[config.mk]
export PLATFORM = asap7
export DESIGN_NAME = display_mode_ctrl
export DESIGN_NICKNAME = d
export VERILOG_FILES = /design/src/rtl/display_mode_ctrl.sv
export SDC_FILE = /design/constraint.sdc
export NUM_CORES = 1
export LEC_CHECK = 0
export BUFFER_PORTS_ARGS = -buffer_cell BUFx2_ASAP7_75t_R
export CAP_MARGIN = 15
export CELL_PAD_IN_SITES_DETAIL_PLACEMENT = 1
export CELL_PAD_IN_SITES_GLOBAL_PLACEMENT = 1
export CORE_ASPECT_RATIO = 0.8
export CORE_UTILIZATION = 43
export CORNER = WC
export DETAILED_ROUTE_END_ITERATION = 12
export GPL_ROUTABILITY_DRIVEN = 0
export HOLD_SLACK_MARGIN = 5.0
export PLACE_DENSITY = 0.85
export SETUP_SLACK_MARGIN = 20.0
export SLEW_MARGIN = 25
export SYNTH_ARGS = -nofsm -noshare
export SYNTH_HDL_FRONTEND = slang
export SYNTH_SLANG_ARGS = --single-unit
[constraint.sdc]
# times in ps, capacitances in fF
create_clock -name clock -period 459 [get_ports clock]
set_input_delay 68.85 -clock clock [delete_from_list [all_inputs] [get_ports clock]]
set_output_delay 68.85 -clock clock [all_outputs]
set_load 2 [all_outputs]
[src/rtl/display_mode_ctrl.sv]
// Display mode sequencer for the bike computer: short press advances the mode on release,
// long press clears the trip, optional idle auto-scroll, and overspeed lamp blinking.
module display_mode_ctrl #(
  parameter int unsigned NUM_MODES       = 4,
  parameter int unsigned SPEED_WIDTH     = 7,
  parameter int unsigned OVERSPEED       = 65,
  parameter int unsigned STOP_SPEED      = 6,
  parameter int unsigned LONG_PRESS_SEC  = 2,
  parameter int unsigned AUTO_SCROLL_SEC = 4,
  localparam int unsigned MODE_W = (NUM_MODES > 2) ? $clog2(NUM_MODES) : 1
) (
  input  logic                   clock,
  input  logic                   reset,
  input  logic                   mode_pulse,
  input  logic                   mode_level,
  input  logic                   half_sec_pulse,
  input  logic                   sec_pulse,
  input  logic [SPEED_WIDTH-1:0] speed,
  input  logic                   speed_valid,
  input  logic                   auto_scroll_en,
  output logic [MODE_W-1:0]      mode_sel,
  output logic [NUM_MODES-1:0]   lamps,
  output logic                   refresh,
  output logic                   col,
  output logic                   clear_trip,
  output logic                   en_trip
);
  localparam int unsigned IDLE_W = (AUTO_SCROLL_SEC > 2) ? $clog2(AUTO_SCROLL_SEC) : 1;
  localparam logic [MODE_W-1:0] MODE_LAST = MODE_W'(NUM_MODES - 1);
  localparam logic [MODE_W-1:0] MODE_TIM  = MODE_W'(2);
  localparam logic [3:0]        HOLD_LAST = 4'(LONG_PRESS_SEC - 1);
  localparam logic [IDLE_W-1:0] IDLE_LAST =
      IDLE_W'((AUTO_SCROLL_SEC == 0) ? 0 : AUTO_SCROLL_SEC - 1);
  localparam bit AUTO_ON = (AUTO_SCROLL_SEC != 0);
  localparam bit HAS_TIM = (NUM_MODES > 2);

  typedef enum logic [1:0] {StIdle, StPressed, StLong} state_e;

  state_e                 r_state, w_state_next;
  logic [3:0]             r_hold_cnt, w_hold_next;
  logic [IDLE_W-1:0]      r_idle_cnt, w_idle_next;
  logic [MODE_W-1:0]      r_mode_sel, w_mode_inc;
  logic [SPEED_WIDTH-1:0] r_speed;
  logic [NUM_MODES-1:0]   r_lamps, w_lamps_next;
  logic r_blink, r_refresh, r_col, r_clear_trip, r_en_trip, r_adv_q, r_rst_q;
  logic w_release_adv, w_clear_next, w_auto_adv, w_adv, w_overblink, w_col_next;

  always_ff @(posedge clock) begin
    if (reset) begin
      r_state    <= StIdle;
      r_hold_cnt <= '0;
    end else begin
      r_state    <= w_state_next;
      r_hold_cnt <= w_hold_next;
    end
  end

  always_comb begin
    w_state_next  = r_state;
    w_hold_next   = r_hold_cnt;
    w_release_adv = 1'b0;
    w_clear_next  = 1'b0;
    case (r_state)
      StIdle: begin
        if (mode_pulse) begin
          w_state_next = StPressed;
          w_hold_next  = '0;
        end
      end
      StPressed: begin
        // Release wins over a coincident sec_pulse; the mode advances on release only.
        if (!mode_level) begin
          w_state_next  = StIdle;
          w_release_adv = 1'b1;
        end else if (sec_pulse) begin
          if (r_hold_cnt == HOLD_LAST) begin
            w_state_next = StLong;
            w_clear_next = 1'b1;
          end else begin
            w_hold_next = r_hold_cnt + 4'd1;
          end
        end
      end
      StLong: begin
        if (!mode_level) w_state_next = StIdle;
      end
      default: w_state_next = StIdle;
    endcase
  end

  // A button pulse on the terminal idle second cancels the auto-advance.
  assign w_auto_adv = AUTO_ON && (r_state == StIdle) && auto_scroll_en && sec_pulse &&
                      !mode_pulse && (r_idle_cnt == IDLE_LAST);
  assign w_adv      = w_release_adv | w_auto_adv;
  assign w_mode_inc = (r_mode_sel == MODE_LAST) ? '0 : r_mode_sel + MODE_W'(1);

  always_comb begin
    w_idle_next = r_idle_cnt;
    if (!AUTO_ON || !auto_scroll_en || mode_pulse || w_adv) begin
      w_idle_next = '0;
    end else if ((r_state == StIdle) && sec_pulse) begin
      w_idle_next = r_idle_cnt + IDLE_W'(1);
    end
  end

  assign w_overblink  = r_blink && (32'(r_speed) > OVERSPEED);
  assign w_lamps_next = w_overblink ? '1 : (NUM_MODES'(1) << r_mode_sel);
  assign w_col_next   = (HAS_TIM && (r_mode_sel == MODE_TIM)) ? (r_col ^ r_refresh) : 1'b0;

  always_ff @(posedge clock) begin
    if (reset) begin
      r_idle_cnt   <= '0;
      r_mode_sel   <= '0;
      r_speed      <= '0;
      r_blink      <= 1'b0;
      r_lamps      <= '0;
      r_refresh    <= 1'b0;
      r_col        <= 1'b0;
      r_clear_trip <= 1'b0;
      r_en_trip    <= 1'b0;
      r_adv_q      <= 1'b0;
      r_rst_q      <= 1'b1;
    end else begin
      r_idle_cnt <= w_idle_next;
      if (w_adv) r_mode_sel <= w_mode_inc;
      if (speed_valid) r_speed <= speed;
      if (half_sec_pulse) r_blink <= ~r_blink;
      r_lamps      <= w_lamps_next;
      // r_rst_q marks the first cycle out of reset so the display redraws once.
      r_refresh    <= sec_pulse | r_adv_q | r_rst_q;
      r_col        <= w_col_next;
      r_clear_trip <= w_clear_next;
      r_en_trip    <= (32'(r_speed) >= STOP_SPEED);
      r_adv_q      <= w_adv;
      r_rst_q      <= 1'b0;
    end
  end

  assign mode_sel   = r_mode_sel;
  assign lamps      = r_lamps;
  assign refresh    = r_refresh;
  assign col        = r_col;
  assign clear_trip = r_clear_trip;
  assign en_trip    = r_en_trip;

endmodule
After elaboration in Yosys (flattened, before gate mapping)
Cells that the tools add are included.
{"block": "classes", "n_addsub": 3, "magnitude_cmp": 2, "n_eq_ne": 13, "shifts": 1, "n_mux": 17, "n_bitwise": 9, "n_reduce_logical": 17}
{"cell": "$mux W4", "n": 5}
{"cell": "$mux W2", "n": 6}
{"cell": "$ne A2 B2 Y1 const B", "n": 5}
{"cell": "$eq A2 B2 Y1 const B", "n": 4}
{"cell": "$pmux W4 S2", "n": 1}
{"cell": "$ge A7 B3 Y1 const B", "n": 1}
{"cell": "$gt A7 B7 Y1 const B", "n": 1}
{"cell": "$logic_and A1 B1 Y1", "n": 6}
{"cell": "$ne A3 B3 Y1 const B", "n": 2}
{"cell": "$pmux W2 S3", "n": 1}
{"cell": "$not A1 Y1", "n": 5}
{"cell": "$reduce_and A5 Y1", "n": 1}
{"cell": "$add A2 B1 Y2 const B", "n": 2}
{"cell": "$add A4 B1 Y4 const B", "n": 1}
{"cell": "$eq A4 B1 Y1 const B", "n": 1}
{"cell": "$mux W1", "n": 4}
{"cell": "$reduce_and A4 Y1", "n": 1}
{"cell": "$reduce_or A2 Y1", "n": 2}
{"cell": "$reduce_or A4 Y1", "n": 1}
{"cell": "$shl A1 B2 Y4 const A", "n": 1}
{"cell": "$or A1 B1 Y1", "n": 3}
{"cell": "$eq A2 B1 Y1 const B", "n": 1}
{"cell": "$logic_not A1 Y1", "n": 2}
{"cell": "$logic_not A2 Y1", "n": 1}
{"cell": "other kinds (3)", "n": 4}
{"block": "totals", "register_bits": 28, "in_bits": 15, "output_inout_bits": 10, "wordCells": 75}

Logic depth before layout (Yosys ltp)
Gate-level depths: netlist of run 1.
{"block": "depth", "word_depth": 8, "ltp_mapped": 5, "ltp_nobuf": 4}

Worst setup path after synthesis of run 1
Ideal clock, no wire load.
{"block": "synth_path", "path_kind": "register -> register", "start": "register r_hold_cnt[0]", "end": "register r_state[1]", "setup_ps": 27.6, "arrival_ps": 309.9, "required_ps": 431.4, "path_slack_ps": 121.5, "path_stages_with_launch": 6, "n_path_buf": 1, "synth_period_minus_slack_ps": 337.5, "cell_sequence": "DFFHQNx1 -> INVx1 -> AND4x1 -> AND3x1 -> OA211x2 -> BUFx2"}
{"block": "synth_via", "elab_chain_len": 3}
{"item": "from (decl)", "line_no": "40", "rtl": "logic [3:0] r_hold_cnt, w_hold_next;"}
{"item": "from (signal assigned)", "line_no": "54", "rtl": "r_hold_cnt <= w_hold_next;"}
{"item": "$eq A4 B1 Y1", "line_no": "76", "rtl": "if (r_hold_cnt == HOLD_LAST) begin"}
{"item": "$ne A3 B3 Y1 (no source line)"}
{"item": "$reduce_and A4 Y1 (no source line)"}
{"item": "to (signal assigned)", "line_no": "50", "rtl": "r_state <= StIdle;"}
{"item": "to (signal assigned)", "line_no": "53", "rtl": "r_state <= w_state_next;"}
{"item": "to (decl)", "line_no": "39", "rtl": "state_e r_state, w_state_next;"}
Every way passes these cells.
A chain may end at the register's enable or synchronous reset.

Worst setup path after layout of run 1
{"block": "layout_path", "start": "register r_mode_sel[0] (netlist: mode_sel[0])", "end": "output mode_sel[0]"}
{"item": "from (decl)", "line_no": "42", "rtl": "logic [MODE_W-1:0] r_mode_sel, w_mode_inc;"}
{"item": "from (signal assigned)", "line_no": "125", "rtl": "if (w_adv) r_mode_sel <= w_mode_inc;"}
{"item": "to (decl)", "line_no": "21", "rtl": "output logic [MODE_W-1:0] mode_sel,"}
No word-level cell between the ends.

==> results of run 1 <==
## cells in the final DEF (no fill, tap or decap), drive strengths merged
master  count
AND2        5
OR2         2
NOR2        8
AND4        5
INV        25
DFFHQN     27
OA33        1
XOR2        1
OA21        2
AOI211      2
OAI21       6
OR5         1
OA211      13
NAND2       9
BUF        28
AND3        9
NAND3       1
OR3         6
AO21        4
OR4         3
XNOR2       2
AND5        3
## worst max-delay path by stage
stage / start / end / cells past startpoint
floorplan: r_hold_cnt[0] / r_state[1] / 5
global placement: r_state[1] / r_hold_cnt[2] / 4
detailed placement: r_state[1] / r_hold_cnt[2] / 4
CTS: mode_sel[0] / mode_sel[0] / 2
global route: mode_sel[0] / mode_sel[0] / 2
finish: mode_sel[0] / mode_sel[0] / 2
## logic make-up (layout without fill, tap and decap cells)
group | Yosys count | in the layout | synth area share
AND/OR/NAND/NOR | 52 | 52 | 0.259
buffers and inverters | 39 | 53 | 0.122
AO/OA/AOI/OAI | 28 | 28 | 0.174
flip-flops | 27 | 27 | 0.420
XOR/XNOR | 3 | 3 | 0.0256
## routing by layer
| layer | part of all wire | track usage | vias up | routed length [um] |
|---|---|---|---|---|
| M1 | - | - | 525 | - |
| M2 | 0.40 | 0.113 | 697 | 128 |
| M3 | 0.50 | 0.120 | 50 | 161 |
| M4 | 0.059 | 0.0166 | 16 | 19 |
| M5 | 0.037 | 0.0176 | 0 | 12 |
| M6 | 0 | 0 | 0 | 0 |
| M7 | 0 | 0 | - | 0 |
## per-stage QoR
| stage | util | hold slack (ps) | setup slack (ps) | power [uW] | area (um^2) |
|---|---|---|---|---|---|
| after floorplan | - | 52.8 | 122 | 72.5 | 18.8 |
| after global placement | 0.494 | 99.0 | 118 | 74.7 | 20.6 |
| after detailed placement | 0.494 | 103 | 112 | 75.1 | 20.6 |
| after CTS | 0.504 | 10.7 | 74.0 | 102 | 21.0 |
| after global routing | 0.504 | 6.20 | 61.9 | 104 | 21.0 |
| final | 0.504 | 10.9 | 74.8 | 101 | 21.0 |
## registers in the layout (all words and copies together) (netlist names)
| register | cells |
|---|---|
| r_idle_cnt | 2 |
| r_adv_q | 1 |
| mode_sel | 2 |
| r_hold_cnt | 4 |
| r_state | 2 |
| lamps | 4 |
| r_rst_q | 1 |
| col | 1 |
| clear_trip | 1 |
| en_trip | 1 |
| refresh | 1 |
| r_speed | 6 |
| r_blink | 1 |
## report_power, final
part / switching [uW] / leakage, uW / total [uW] / internal (uW)
clock: 16.1 / 0.00707 / 28.6 / 12.5
combinational: 6.63 / 0.165 / 13.7 / 6.87
sequential: 2.02 / 0.0732 / 59.2 / 57.1
total: 24.7 / 0.245 / 101 / 76.5
## final cells by class
| class | count | area (um^2) |
|---|---|---|
| multi-input combinational | 83 | 8.60 |
| clock buffer | 4 | 0.423 |
| sequential | 27 | 7.87 |
| timing repair buffer | 24 | 1.75 |
| inverter | 25 | 1.12 |
| tap | 42 | 1.22 |
| fill | 297 | 20.6 |
==> results_dict.tcl, run 1 <==
set metrics [dict create \
    root_buffer "BUFx2" \
    yosys-top-cells-area "DFFHQNx1, OA211x2, INVx1, BUFx2, AND3x1" \
    post_cts_resized 0 \
    vias 1288 \
    status "finished, final reports clean" \
    seq_area_frac_synth 0.420 \
    ys_async_sr_fraction 0 \
    hold_depth 1 \
    final_cells 205 \
    cts_buffers 3 \
    synth.most_common_cell "DFFHQNx1" \
    r2r_slack_ps 102 \
    first_iter_violations 33 \
    clkSinkCount 27 \
    die_h_um 7.91 \
    hold_viol_final 0 \
    fin_nets 179 \
    setup_violations 0 \
    syn_to_final_growth_pct 11.9 \
    core_um2 41.6 \
    synth.largest_area_cell "DFFHQNx1" \
    cts_max_path_buffers 2 \
    postSynthAreaPerCell_um2 0.126 \
    period_minus_slack_ps 384 \
    synth_top_cell_area_share 0.420 \
    synth_nets 164 \
    gr-usage-all-layers 0.0551 \
    relSlewSlack 0.557 \
    rows 21 \
    path_max_fanout 7 \
    r2r.worst_path.cells 4 \
    hold_end "r_rst_q" \
    grt_pass1_wl_um 527 \
    drc 0 \
    yosysWarningCount 1 \
    initial_core_util 0.451 \
    tritoncts "done" \
    crit_type "reg -> out" \
    crit_path_end_kind "output port" \
    grt_pass1_vias 1267 \
    crit_slowest_cell "DFFHQNx1" \
    ctsHoldBuffers 0 \
    hp-start "reset" \
    clk_pin_slew_ps 71 \
    cp_slowest_stage_delay_ps 132 \
    routed_wl_um 322 \
    path_cells "INVx1, BUFx2" \
    synth.cell_area_um2 18.8 \
    cp.buffers_inverters 2 \
    ant_nets 0 \
    synth_cell_types 24 \
    grt_overflow_total 0 \
    cts_setup_buffers 0 \
    drive_gt1_frac 0.337 \
    port_buffers 23 \
    reg2reg_from "r_state[1]" \
    fin_crit_sh 0.837 \
    synthTopCellsByCount "DFFHQNx1, INVx1, OA211x2" \
    finalSetupTns_ps 0 \
    tightest_slew_ps 142 \
    hp-class "in -> reg" \
    path_delay_family "flip-flops" \
    synthCells 149 \
    power_leakage_uw 0.245 \
    antenna_cells 0 \
    finClkSkew_ps 7.93 \
    maxSlewViolCount 0 \
    chipWidth_um 9.39 \
    crit_path_start_kind "flop" \
    grt_max_degree 16 \
    dieArea_um2 74.2 \
    worstPathRequired_ps 390 \
    dr.pass1.iters 2 \
    routed_via_density 6.28 \
    reg2reg_to "r_hold_cnt[3]" \
    io_pins 25 \
    clkLatencyLatePin_ps 76 \
    placed_cells 201 \
    yosys_most_used_dff "DFFHQNx1" \
    htreeDepth 1 \
    max-cap-violations 0 \
    arrival_ps 315 \
    fmax_mhz 2600 \
    hpwlAfterDp_um 257 \
    wl_per_cell_um 1.57 \
    rsz0062_at_grt "false" \
    synth-seq-cells 27 \
    vdd_ir_drop_max_v 0.00135 \
    power_density_mw_per_mm2 4830 \
]
(Power assumes the default switching activity.)
==> run 2, diff against run 1 <==
CORE_UTILIZATION = 39   (was 43)
PLACE_DENSITY = 0.82   (was 0.85)
clock period = 315 ps   (was 459 ps; I/O delays follow)
==> run 2 against run 1 <==
Clock-buffer cell count is the same. Combinational power increased by 76%. The flow now finishes with violations (setup timing). Critical endpoint is now r_idle_cnt[0]. Global-route usage increased by 0.41 points. Clock power up 100%.
==> results_dict.tcl, run 2 (synthesis results as in run 1) <==
set metrics [dict create \
    vias 1398 \
    die_h_um 8.20 \
    final_cell_mix "BUFx2, DFFHQNx1, INVx1" \
    power_leakage_uw 0.298 \
    fmax_mhz 3100 \
    initial_core_util 0.409 \
    violations "setup timing" \
    tritoncts "done" \
    hp-start "mode_pulse" \
    syn_to_final_growth_pct 25.2 \
    maxSlewViolCount 0 \
    clk_pin_slew_ps 76 \
    clkSinkCount 27 \
    vdd_ir_drop_max_v 0.00289 \
    placed_cells 213 \
    rsz0062_at_grt "true" \
    reg2reg_to "r_idle_cnt[0]" \
    hold_depth 4 \
    reg2reg_from "r_state[0]" \
    grt_pass1_wl_um 618 \
    status "finished, violations left" \
    max-cap-violations 0 \
    setup_violations 4 \
    routed_wl_um 370 \
    antenna_cells 0 \
    crit_path_end_kind "flop" \
    cts_max_path_buffers 2 \
    final_cells 235 \
    port_buffers 23 \
    power_density_mw_per_mm2 7150 \
    hp-class "in -> reg" \
    clkLatencyLatePin_ps 79 \
    design_area_um2 23.5 \
    relSlewSlack 0.554 \
    root_buffer "BUFx2" \
    regArea_um2 7.87 \
    tightest_slew_ps 143 \
    gr-usage-all-layers 0.0592 \
    clkPwrFrac 0.346 \
    seqPwrFrac 0.511 \
    dieArea_um2 80.0 \
    p_comb_frac 0.143 \
    core_um2 45.9 \
    chipWidth_um 9.76 \
    grt_max_degree 17 \
    largest_reg_flops 6 \
    fin_crit_sh 1.02 \
    crit_type "reg -> reg" \
    drc 0 \
    io_pins 25 \
    r2r_slack_ps -7 \
    switchingPower_uw 39.0 \
    htreeDepth 1 \
    wl_per_cell_um 1.57 \
    finalSetupTns_ps -14.5 \
    switching_share 0.232 \
    fin_nets 207 \
    layout_commonest_cell "BUFx2" \
    dr.pass1.iters 2 \
    path_max_fanout 6 \
    worstPathRequired_ps 375 \
    rows 22 \
    max_flop_register "r_speed" \
    crit_path_start_kind "flop" \
    ant_nets 0 \
    arrival_ps 382 \
    finish.utilization 0.512 \
    first_iter_violations 42 \
    r2r.worst_path.cells 4 \
    multi_input_area_um2 8.62 \
    placed_area_um2 21.4 \
    hpwlAfterDp_um 280 \
    p_int_uw 129 \
    grt_pass1_vias 1439 \
    grt_overflow_total 0 \
    power_uw 168 \
    hold_end "r_idle_cnt[0]" \
    worst_slack_ps -7.14 \
    routed_via_density 5.95 \
    period_minus_slack_ps 322 \
    hold_viol_final 0 \
    finClkSkew_ps 8.72 \
    cts_buffers 3 \
    drive_gt1_frac 0.450 \
    n_fill_cell 314 \
]
run 2: metrics by stage:
stage	hold WS, ps	setup WS [ps]
2_1_floorplan	31.2	-12.6
3_3_place_gp	101	2.67
3_5_place_dp	102	-2.18
4_1_cts	5.57	-6.18
5_1_grt	12.3	-18.8
6_report	16.3	-7.14
run 2: what timing repair did:
| action | in CTS | in global routing |
|---|---|---|
| hold endpoints to repair | 7 | 1 |
| setup buffers | 9 | 2 |
| setup endpoints to repair | 13 | 12 |
| pin swaps | 13 | 1 |
| resized for setup | 4 | 0 |
| hold buffers | 6 | 1 |
| cloned | 0 | 0 |
run 2: area by class of cell:
cell class | instances | area share
Multi-Input combinational cell | 83 | 0.367
Sequential cell | 27 | 0.335
Timing Repair Buffer | 52 | 0.166
Tap cell | 44 | 0.0546
Inverter | 25 | 0.0490
Clock buffer | 4 | 0.0279
run 2: power by group through the flow:
stage / clock [uW] / sequential [uW] / combinational (uW)
2_1_floorplan: 0 / 88.6 / 17.0
3_3_place_gp: 0 / 88.9 / 21.1
3_5_place_dp: 0 / 89.0 / 21.6
4_1_cts: 58.8 / 85.9 / 23.8
5_1_grt: 60.9 / 86.1 / 25.4
6_report: 58.1 / 85.8 / 24.1
run 2: worst max path at each step:
stage,start,endpoint,cells past startpoint
2_1_floorplan,r_hold_cnt[0],r_state[1],5
3_3_place_gp,r_state[0],r_adv_q,4
3_5_place_dp,r_state[0],r_adv_q,4
4_1_cts,r_state[0],r_idle_cnt[0],4
5_1_grt,r_state[0],r_idle_cnt[0],4
6_report,r_state[0],r_idle_cnt[0],4
run 2: metal layers:
metal | wire (um) | global-route usage | share of wire
M2 | 146 | 0.123 | 0.39
M3 | 186 | 0.123 | 0.50
M5 | 14 | 0.0184 | 0.038
M6 | 0 | 0 | 0
M4 | 23 | 0.0229 | 0.062
M7 | 0 | 0 | 0
run 2: critical path: stages, from the launching register on:
cell	delay (ps)
DFFHQNx1	123
NAND3x1	43
OR5x1	55
AND2x2	45
AND3x1	37
